`config.mk`:
```
export PLATFORM = ihp-sg13g2
export DESIGN_NAME = alu_sequencer_flat
export DESIGN_NICKNAME = d
export VERILOG_FILES = /design/src/rtl/alu_seq_if.sv /design/src/rtl/alu_sequencer.sv /design/src/flat_wrapper.sv
export SDC_FILE = /design/constraint.sdc
export NUM_CORES = 1
export LEC_CHECK = 0
export ABC_AREA = 1
export BUFFER_PORTS_ARGS = -buffer_cell sg13g2_buf_4
export CORE_MARGIN = 20
export CORE_UTILIZATION = 25
export DETAILED_ROUTE_END_ITERATION = 10
export GPL_TIMING_DRIVEN = 0
export PLACE_DENSITY = 0.46
export SLEW_MARGIN = 20
export SYNTH_ARGS = -nofsm -noshare
export SYNTH_HDL_FRONTEND = slang
export SYNTH_SLANG_ARGS = --single-unit
export TNS_END_PERCENT = 10
```
`constraint.sdc`:
```
create_clock -name clk -period 2.2 [get_ports clk]
set_clock_uncertainty 0.2 [all_clocks]
set_input_delay 0.44 -clock clk [delete_from_list [all_inputs] [get_ports clk]]
set_output_delay 0.44 -clock clk [all_outputs]
set_load 0.05 [all_outputs]
```
`src/rtl/alu_seq_if.sv`:
```
// Instruction, register-file and result signals between the ALU sequencer and its environment.
// master = instruction source / register file side, slave = alu_sequencer.
interface alu_seq_if #(
  parameter int unsigned N = 8
) ();
  logic         instr_valid;
  logic         instr_ready;
  logic [2:0]   opcode;
  logic [2:0]   dst_addr;
  logic [2:0]   src_a_addr;
  logic [2:0]   src_b_addr;
  logic         rf_read_enable;
  logic [2:0]   rf_read_addr;
  logic [N-1:0] rf_read_data;
  logic         rf_write_enable;
  logic [2:0]   rf_write_addr;
  logic [N-1:0] rf_write_data;
  logic [N-1:0] result;
  logic         zero_flag;
  logic         carry_flag;
  logic         done;

  modport master (
    output instr_valid, opcode, dst_addr, src_a_addr, src_b_addr, rf_read_data,
    input  instr_ready, rf_read_enable, rf_read_addr, rf_write_enable, rf_write_addr,
           rf_write_data, result, zero_flag, carry_flag, done
  );

  modport slave (
    input  instr_valid, opcode, dst_addr, src_a_addr, src_b_addr, rf_read_data,
    output instr_ready, rf_read_enable, rf_read_addr, rf_write_enable, rf_write_addr,
           rf_write_data, result, zero_flag, carry_flag, done
  );
endinterface

```
`src/rtl/alu_sequencer.sv`:
```
// Five-cycle instruction sequencer: reads two operands from an external register file,
// executes one ALU op and writes the result back. All outputs are registered.
module alu_sequencer #(
  parameter int unsigned N = 8
) (
  input logic     clk,
  input logic     rst,
  alu_seq_if.slave bus
);

  typedef enum logic [2:0] {S_IDLE, S_RD_A, S_RD_B, S_EXEC, S_WB} state_e;

  localparam logic [2:0] OP_ADD = 3'b000;
  localparam logic [2:0] OP_SUB = 3'b001;
  localparam logic [2:0] OP_AND = 3'b010;
  localparam logic [2:0] OP_OR  = 3'b011;
  localparam logic [2:0] OP_XOR = 3'b100;
  localparam logic [2:0] OP_MOV = 3'b101;
  localparam logic [2:0] OP_SHL = 3'b110;
  localparam logic [2:0] OP_NOP = 3'b111;

  state_e       state_q, state_d;
  logic [2:0]   op_q, op_d;
  logic [2:0]   dst_q, dst_d;
  logic [2:0]   src_b_q, src_b_d;
  logic [N-1:0] opa_q, opa_d;
  logic [N-1:0] result_q, result_d;
  logic         zero_q, zero_d;
  logic         carry_q, carry_d;
  logic         ready_q, ready_d;
  logic         rd_en_q, rd_en_d;
  logic [2:0]   rd_addr_q, rd_addr_d;
  logic         wr_en_q, wr_en_d;
  logic [2:0]   wr_addr_q, wr_addr_d;
  logic [N-1:0] wr_data_q, wr_data_d;
  logic         done_q, done_d;
  logic [N:0]   sum_c, diff_c;

  // Next state, instruction latch, ALU, and next-cycle output decode
  always_comb begin
    state_d   = state_q;
    op_d      = op_q;
    dst_d     = dst_q;
    src_b_d   = src_b_q;
    opa_d     = opa_q;
    result_d  = result_q;
    zero_d    = zero_q;
    carry_d   = carry_q;
    sum_c     = {1'b0, opa_q} + {1'b0, bus.rf_read_data};
    diff_c    = {1'b0, opa_q} - {1'b0, bus.rf_read_data};

    case (state_q)
      S_IDLE: begin
        if (bus.instr_valid && ready_q) begin
          state_d = S_RD_A;
          op_d    = bus.opcode;
          dst_d   = bus.dst_addr;
          src_b_d = bus.src_b_addr;
        end
      end
      S_RD_A: state_d = S_RD_B;
      S_RD_B: begin
        state_d = S_EXEC;
        opa_d   = bus.rf_read_data;
      end
      S_EXEC: begin
        state_d = S_WB;
        carry_d = 1'b0;
        unique case (op_q)
          OP_ADD: begin result_d = sum_c[N-1:0];  carry_d = sum_c[N];  end
          OP_SUB: begin result_d = diff_c[N-1:0]; carry_d = diff_c[N]; end
          OP_AND: result_d = opa_q & bus.rf_read_data;
          OP_OR:  result_d = opa_q | bus.rf_read_data;
          OP_XOR: result_d = opa_q ^ bus.rf_read_data;
          OP_MOV: result_d = opa_q;
          OP_SHL: begin result_d = {opa_q[N-2:0], 1'b0}; carry_d = opa_q[N-1]; end
          OP_NOP: result_d = '0;
          default: result_d = '0;
        endcase
        zero_d = (result_d == '0);
      end
      S_WB:    state_d = S_IDLE;
      default: state_d = S_IDLE;
    endcase

    // Source A address comes straight from the bus since it is only needed in the cycle after accept
    ready_d   = (state_d == S_IDLE);
    rd_en_d   = (state_d == S_RD_A) || (state_d == S_RD_B);
    rd_addr_d = (state_d == S_RD_A) ? bus.src_a_addr :
                (state_d == S_RD_B) ? src_b_q : 3'd0;
    wr_en_d   = (state_d == S_WB) && (op_q != OP_NOP);
    wr_addr_d = (state_d == S_WB) ? dst_q : 3'd0;
    wr_data_d = (state_d == S_WB) ? result_d : '0;
    done_d    = (state_d == S_WB);
  end

  always_ff @(posedge clk) begin
    if (rst) begin
      state_q   <= S_IDLE;
      op_q      <= 3'd0;
      dst_q     <= 3'd0;
      src_b_q   <= 3'd0;
      opa_q     <= '0;
      result_q  <= '0;
      zero_q    <= 1'b0;
      carry_q   <= 1'b0;
      ready_q   <= 1'b1;
      rd_en_q   <= 1'b0;
      rd_addr_q <= 3'd0;
      wr_en_q   <= 1'b0;
      wr_addr_q <= 3'd0;
      wr_data_q <= '0;
      done_q    <= 1'b0;
    end else begin
      state_q   <= state_d;
      op_q      <= op_d;
      dst_q     <= dst_d;
      src_b_q   <= src_b_d;
      opa_q     <= opa_d;
      result_q  <= result_d;
      zero_q    <= zero_d;
      carry_q   <= carry_d;
      ready_q   <= ready_d;
      rd_en_q   <= rd_en_d;
      rd_addr_q <= rd_addr_d;
      wr_en_q   <= wr_en_d;
      wr_addr_q <= wr_addr_d;
      wr_data_q <= wr_data_d;
      done_q    <= done_d;
    end
  end

  assign bus.instr_ready     = ready_q;
  assign bus.rf_read_enable  = rd_en_q;
  assign bus.rf_read_addr    = rd_addr_q;
  assign bus.rf_write_enable = wr_en_q;
  assign bus.rf_write_addr   = wr_addr_q;
  assign bus.rf_write_data   = wr_data_q;
  assign bus.result          = result_q;
  assign bus.zero_flag       = zero_q;
  assign bus.carry_flag      = carry_q;
  assign bus.done            = done_q;

endmodule

```
`src/flat_wrapper.sv`:
```
// flat-port wrapper written by rule: the top's interface ports become plain ports
module alu_sequencer_flat 
#(
  parameter int unsigned N = 8
)
  (clk, rst, bus_instr_valid, bus_opcode, bus_dst_addr, bus_src_a_addr, bus_src_b_addr, bus_rf_read_data, bus_instr_ready, bus_rf_read_enable, bus_rf_read_addr, bus_rf_write_enable, bus_rf_write_addr, bus_rf_write_data, bus_result, bus_zero_flag, bus_carry_flag, bus_done);
  alu_seq_if #(.N(N)) bus_i ();
  input logic clk;
  input logic rst;
  input wire logic [$bits(bus_i.instr_valid)-1:0] bus_instr_valid;
  input wire logic [$bits(bus_i.opcode)-1:0] bus_opcode;
  input wire logic [$bits(bus_i.dst_addr)-1:0] bus_dst_addr;
  input wire logic [$bits(bus_i.src_a_addr)-1:0] bus_src_a_addr;
  input wire logic [$bits(bus_i.src_b_addr)-1:0] bus_src_b_addr;
  input wire logic [$bits(bus_i.rf_read_data)-1:0] bus_rf_read_data;
  output wire logic [$bits(bus_i.instr_ready)-1:0] bus_instr_ready;
  output wire logic [$bits(bus_i.rf_read_enable)-1:0] bus_rf_read_enable;
  output wire logic [$bits(bus_i.rf_read_addr)-1:0] bus_rf_read_addr;
  output wire logic [$bits(bus_i.rf_write_enable)-1:0] bus_rf_write_enable;
  output wire logic [$bits(bus_i.rf_write_addr)-1:0] bus_rf_write_addr;
  output wire logic [$bits(bus_i.rf_write_data)-1:0] bus_rf_write_data;
  output wire logic [$bits(bus_i.result)-1:0] bus_result;
  output wire logic [$bits(bus_i.zero_flag)-1:0] bus_zero_flag;
  output wire logic [$bits(bus_i.carry_flag)-1:0] bus_carry_flag;
  output wire logic [$bits(bus_i.done)-1:0] bus_done;
  assign bus_i.instr_valid = bus_instr_valid;
  assign bus_i.opcode = bus_opcode;
  assign bus_i.dst_addr = bus_dst_addr;
  assign bus_i.src_a_addr = bus_src_a_addr;
  assign bus_i.src_b_addr = bus_src_b_addr;
  assign bus_i.rf_read_data = bus_rf_read_data;
  assign bus_instr_ready = bus_i.instr_ready;
  assign bus_rf_read_enable = bus_i.rf_read_enable;
  assign bus_rf_read_addr = bus_i.rf_read_addr;
  assign bus_rf_write_enable = bus_i.rf_write_enable;
  assign bus_rf_write_addr = bus_i.rf_write_addr;
  assign bus_rf_write_data = bus_i.rf_write_data;
  assign bus_result = bus_i.result;
  assign bus_zero_flag = bus_i.zero_flag;
  assign bus_carry_flag = bus_i.carry_flag;
  assign bus_done = bus_i.done;
  alu_sequencer #(.N(N)) u_core (.clk(clk), .rst(rst), .bus(bus_i));
endmodule
```
==> impl_metrics.py, run 1 <==
metrics = {
    "layout": {
        "fillCellCount": 1265,
        "multiInputGateArea_um2": 2200,
        "register_area_um2": 2300,
        "syn2layout_area_growth_pct": 25.9,
        "diodes": 0,
        "drive_gt1_share_pct": 18.5,
        "nNetsFinal": 477,
    },
    "drt": {
        "metal2_length_mm": 5.83,
        "routed_via_density": 5.16,
        "top_layer_used": "Metal4",
        "dr.pass1.iters": 4,
        "via_count": 2338,
        "drtIter0Drc": 106,
        "postRouteAntennaNets": 0,
        "wl_metal4_um": 28,
        "wl_metal3_mm": 4.72,
        "post_drt_wl_per_cell_um": 23.3,
        "drcViolationCount": 0,
        "routed_wl_mm": 10.6,
    },
    "timing": {
        "hold_ws_ps": 75.1,
        "worst_slack_ps": 355,
        "finalHoldViolations": 0,
        "slew_viol_final": 0,
        "finalSetupViolCount": 0,
        "fin_tns_setup_ps": 0,
        "max_slew_margin_pct": 79.5,
        "period_share_pct": 83.9,
        "worst_pin_slew_ps": 514,
        "layout_min_cycle_time_ps": 1850,
        "fanout_violations": 0,
        "rsz0062_at_grt": "false",
        "max_freq_mhz": 542,
    },
    "yosys": {
        "synthTopCellsByArea": "dfrbpq_1, nand2_1, a21oi_1",
        "synth_area_leader_cell": "dfrbpq_1",
        "ys_types": 25,
        "ys.flop_type": "dfrbpq_1",
        "syn_area_um2": 4810,
        "synth_warnings": 1,
        "ys_ff_latch": 47,
        "postSynthCellCount": 339,
        "synth_common_cells": "inv_1, dfrbpq_1, nand2_1, nor2_1, a21oi_1",
        "synth_most_common_cell": "inv_1",
        "postSynthAreaPerCell_um2": 14.2,
        "yosysSeqAreaShare_pct": 47.9,
        "synth_top_area_share_pct": 47.9,
    },
    "placed_design": {
        "portBuffers": 49,
        "finalWeightedCongestion": 0.469,
        "dp_hpwl_mm": 8.54,
        "place_ws_ps": 124,
    },
    "floorplanning": {
        "num_rows": 35,
        "start_util_pct": 26.3,
        "die_area_um2": 31900,
        "coreArea_um2": 18300,
        "taps": 0,
        "die_w_um": 179,
        "die_y_um": 179,
        "io-pin-count": 51,
    },
    "clock_network": {
        "cts_sinks": 47,
        "cts_tree": "done",
        "cts-resized-gates": 0,
        "root_buffer": "buf_4",
        "cts_buffers": 9,
        "clkTransAtPathRegs_ps": 50,
        "ctsHtreeMaxLevel": 3,
        "clk_latency_ps": 240,
        "cts_setup_buffers": 0,
        "cts_hold_buf": 0,
        "cts.path.max_buffers": 2,
    },
    "global_route": {
        "grt_max_degree": 9,
        "overflow": 0,
        "grt_usage_pct": 4.73,
        "antenna_found_initial": 0,
        "grt_pass1_wl_mm": 16.5,
        "grt_pass1_vias": 2519,
    },
    "power": {
        "p_leak_nw": 782,
        "power_mw": 2.07,
        "powerDensity_nw_per_um2": 343,
        "ir_worst_vdd_uv": 15600,
    },
    "setup_path": {
        "rr_worst_depth": 11,
        "startpoint": "bus_rf_read_data[0]",
        "critical_path_class": "input pin to flip-flop",
        "crit_fanout": 5,
        "rr_endpoint": "u_core.bus.zero_flag",
        "cp-end-kind": "flip-flop",
        "r2r_start": "u_core.op_q[2]",
        "required_ps": 2110,
        "critPathArrivalTime_ps": 1760,
        "endpoint": "u_core.bus.result[6]",
        "cp-start-kind": "input pin",
        "ff2ff_setup_slack_ps": 360,
    },
    "status": {
        "run_status": "completed",
    },
    "hold_path": {
        "hold_path_class": "flip-flop to flip-flop",
    },
    "run": {
        "drv_cap": 0,
    },
}
==> critical path, cell delays in order <==
cell     delay [ps]
buf_4            80
nand2_2          70
o21ai_1         180
nand2_2         100
nand2_2          50
nand2_2          60
nand2_1          50
nand2_2          70
nand3_1          70
nand3_1         140
nand2_1          60
nor2_1           40
nor2_1           70
nand2_2          80
o21ai_1         130
nor2_1           50
==> kinds of logic after synthesis <==
| family | count (synthesis) | synth area share, % |
|---|---|---|
| AOI/OAI and AO/OA | 79 | 16.4 |
| buffers and inverters | 54 | 6.30 |
| DFF | 47 | 47.9 |
| other | 1 | 0.151 |
| and+or+nand+nor | 152 | 27.4 |
| xor gates and xnor gates | 6 | 1.81 |
==> flip-flops by register name, indices dropped and copies added (netlist names) <==
signal                      flops
u_core.bus.rf_read_enable       1
u_core.bus.result               8
u_core.opa_q                    8
u_core.state_q                  2
u_core.bus.rf_write_addr        3
u_core.bus.rf_write_data        8
u_core.bus.rf_read_addr         3
u_core.src_b_q                  3
u_core.bus.instr_ready          1
u_core.dst_q                    3
u_core.bus.zero_flag            1
u_core.bus.done                 1
u_core.bus.rf_write_enable      1
u_core.op_q                     3
u_core.bus.carry_flag           1
==> placed cells by master, fill, tap and decap left out <==
cell	count
nor2b_1	6
nand2_1	46
a21o_1	8
nor2_1	33
dfrbpq_1	47
nand2b_1	9
buf_1	14
buf_4	58
a21oi_1	30
a221oi_1	5
xnor2_1	5
nor3_1	5
and2_1	2
nor2_2	1
nand4_1	1
nand3b_1	1
nor4_2	1
nand3_1	22
nand2_2	21
xor2_1	1
and3_1	1
inv_1	50
a22oi_1	9
nor3_2	3
o21ai_1	27
tiehi	47
==> layout make-up <==
| cell class | count | area share [%] |
|---|---|---|
| inverter | 49 | 4.41 |
| tie | 47 | 5.63 |
| multi-input combinational | 237 | 36.3 |
| sequential | 47 | 38.0 |
| clock buffer | 9 | 2.16 |
| timing repair buffer | 58 | 12.8 |
| buffer | 5 | 0.599 |
| clock inverter | 1 | 0.0899 |
==> worst min path at each step <==
stage	endpoint	slack [ps]	from	depth (start not counted)
4_1_cts	u_core.bus.rf_write_addr[1]	80	u_core.dst_q[1]	2
5_1_grt	u_core.bus.rf_write_addr[0]	100	u_core.dst_q[0]	2
3_5_place_dp	u_core.bus.rf_write_addr[1]	70	u_core.dst_q[1]	2
3_3_place_gp	u_core.bus.rf_write_addr[1]	70	u_core.dst_q[1]	2
6_report	u_core.bus.rf_write_addr[1]	80	u_core.dst_q[1]	2
2_1_floorplan	u_core.bus.rf_write_addr[0]	50	u_core.dst_q[0]	2
==> stage by stage <==
stage	utilization [%]	std cells	area, µm²
after detailed placement	32.4	443	5920
final	33.1	453	6050
after floorplan	-	385	5140
after global placement	32.0	434	5850
after global routing	33.1	453	6050
after CTS	33.1	453	6050
==> power breakdown <==
part | internal [mW] | switching [mW] | total, mW
sequential | 1.24 | 0.0384 | 1.28
combinational | 0.158 | 0.287 | 0.445
clock | 0.152 | 0.193 | 0.346
==> routing by layer <==
layer	track usage, %	vias to the layer above
Metal5	0	-
Metal4	0	0
Metal3	7.76	8
Metal2	11.6	997
Metal1	-	1333
Note: power is estimated with default switching activity, not from simulation.
==> run 2: changes to the inputs <==
- clock period: 2.2 -> 1.78 ns (I/O delays scaled with it)
==> run 2 against run 1 <==
  * Die area unchanged
  * First-iteration DRC count increased by 13%
  * Clock power increased by 24%
  * Count of clock-buffer cells in the layout unchanged
  * Global-route usage about the same
  * Flip-flop and latch count unchanged
==> impl_metrics.py, run 2 (same netlist as run 1, synthesis figures left out) <==
metrics = {
    "run": {
        "drv_cap": 0,
    },
    "setup_path": {
        "ff2ff_setup_slack_ps": 40,
        "rr_endpoint": "u_core.bus.result[6]",
        "critPathArrivalTime_ps": 1660,
        "cp-start-kind": "input pin",
        "critical_path_class": "input pin to flip-flop",
        "cp-end-kind": "flip-flop",
        "required_ps": 1690,
        "crit_fanout": 5,
        "r2r_start": "u_core.opa_q[0]",
        "rr_worst_depth": 15,
    },
    "drt": {
        "top_layer_used": "Metal4",
        "drtIter0Drc": 120,
        "routed_wl_mm": 10.7,
        "via_count": 2384,
        "metal2_length_mm": 5.97,
        "dr.pass1.iters": 4,
        "drcViolationCount": 0,
        "routed_via_density": 5.15,
        "postRouteAntennaNets": 0,
        "wl_metal4_um": 61,
        "post_drt_wl_per_cell_um": 23.1,
        "wl_metal3_mm": 4.67,
    },
    "layout": {
        "layout_commonest_cell": "buf_4",
        "syn2layout_area_growth_pct": 28.5,
        "nNetsFinal": 487,
        "final_design_area_no_fill_um2": 6180,
        "final_cell_mix": "buf_4, inv_1, tiehi",
        "drive_gt1_share_pct": 21.4,
        "fin_util_pct": 33.8,
        "diodes": 0,
        "fillCellCount": 1268,
    },
    "floorplanning": {
        "die_y_um": 179,
        "io-pin-count": 51,
        "die_area_um2": 31900,
        "coreArea_um2": 18300,
        "taps": 0,
        "num_rows": 35,
        "die_w_um": 179,
        "start_util_pct": 26.3,
    },
    "global_route": {
        "antenna_found_initial": 0,
        "overflow": 0,
        "grt_pass1_wl_mm": 16.5,
        "grt_pass1_vias": 2520,
        "grt_usage_pct": 4.72,
        "grt_max_degree": 9,
    },
    "status": {
        "run_status": "completed",
    },
    "timing": {
        "slew_viol_final": 0,
        "rsz0062_at_grt": "true",
        "max_slew_margin_pct": 86.0,
        "max_freq_mhz": 574,
        "finalHoldViolations": 0,
        "layout_min_cycle_time_ps": 1740,
        "worst_pin_slew_ps": 350,
        "period_share_pct": 97.9,
        "finalSetupViolCount": 0,
        "hold_ws_ps": 58.4,
        "fanout_violations": 0,
    },
    "clock_network": {
        "cts_tree": "done",
        "cts_buffers": 9,
        "cts_sinks": 47,
        "root_buffer": "buf_4",
        "clk_latency_ps": 240,
        "cts_hold_buf": 0,
        "cts.path.max_buffers": 2,
        "ctsHtreeMaxLevel": 3,
        "clkTransAtPathRegs_ps": 50,
    },
    "placed_design": {
        "dp_hpwl_mm": 8.54,
        "portBuffers": 49,
        "place_area_um2": 5920,
        "finalWeightedCongestion": 0.469,
    },
    "power": {
        "p_leak_nw": 775,
        "ir_worst_vdd_uv": 19400,
        "powerDensity_nw_per_um2": 420,
        "power_mw": 2.59,
    },
    "hold_path": {
        "hold-path-cell-count": 2,
        "min_to": "u_core.state_q[0]",
        "hold_path_class": "input pin to flip-flop",
        "hold_path_startpoint": "rst",
    },
}
==> run 2: changes by cell type in the layout (fill, tap and decap cells not counted), sizes merged <==
cell  change
buf      +10
==> run 2: worst max-delay path by stage <==
stage                   startpoint                           to  slack [ps]  depth (start not counted)
3_5_place_dp   bus_rf_read_data[0]         u_core.bus.result[6]        -210                         16
3_3_place_gp   bus_rf_read_data[0]  u_core.bus.rf_write_data[6]        -180                         16
2_1_floorplan  bus_rf_read_data[1]         u_core.bus.zero_flag         130                         18
4_1_cts            u_core.opa_q[0]         u_core.bus.result[6]        -0.3                         15
6_report       bus_rf_read_data[0]         u_core.bus.result[6]          40                         16
5_1_grt            u_core.opa_q[0]         u_core.bus.result[6]        -100                         15
==> run 2: worst max-delay path, stage by stage <==
cell and delay, ps:
buf_4 80, nand2_2 60, o21ai_1 160, nand2_2 110, nand2_2 50, nand2_2 70
nand2_2 40, nand2_2 60, nand3_1 70, nand3_1 150, nand2_1 60, nor2_1 50
nor2_2 60, nand2_2 80, o21ai_1 140, nor2_1 60
==> run 2: timing repair <==
| item | 4_1_cts | 5_1_grt |
|---|---|---|
| gates resized for setup | 4 | 11 |
| pin swaps | 0 | 6 |
| endpoints found under the hold margin | 0 | 0 |
| endpoints found under the setup margin | 8 | 7 |
| setup buffers | 0 | 10 |
==> run 2: area by class of cell <==
class | count | area [µm²] | area share [%]
sequential | 47 | 2310 | 37.4
multi-input combinational | 237 | 2230 | 36.1
timing repair buffer | 68 | 849 | 13.7
tie | 47 | 341 | 5.52
inverter | 49 | 272 | 4.41
clock buffer | 9 | 131 | 2.12
buffer | 5 | 36.3 | 0.588
clock inverter | 1 | 5.44 | 0.0881
==> run 2: where the power goes <==
part / internal [mW] / switching, mW / total [mW]
Combinational: 0.209 / 0.367 / 0.576
Sequential: 1.54 / 0.0472 / 1.59
Clock: 0.188 / 0.240 / 0.428
==> run 2: layer usage <==
layer	track usage [%]	up-vias
Metal1	-	1356
Metal2	11.6	1016
Metal3	7.75	12
Metal4	0	0
Metal5	0	-
==> run 2: metrics by stage <==
stage / std cells / setup slack (ps) / TNS (ps)
floorplan: 385 / 134 / 0
CTS: 453 / -0.312 / -0.312
finish: 463 / 38.0 / 0
global placement: 434 / -175 / -1080
global route: 463 / -102 / -387
detailed placement: 443 / -212 / -1280
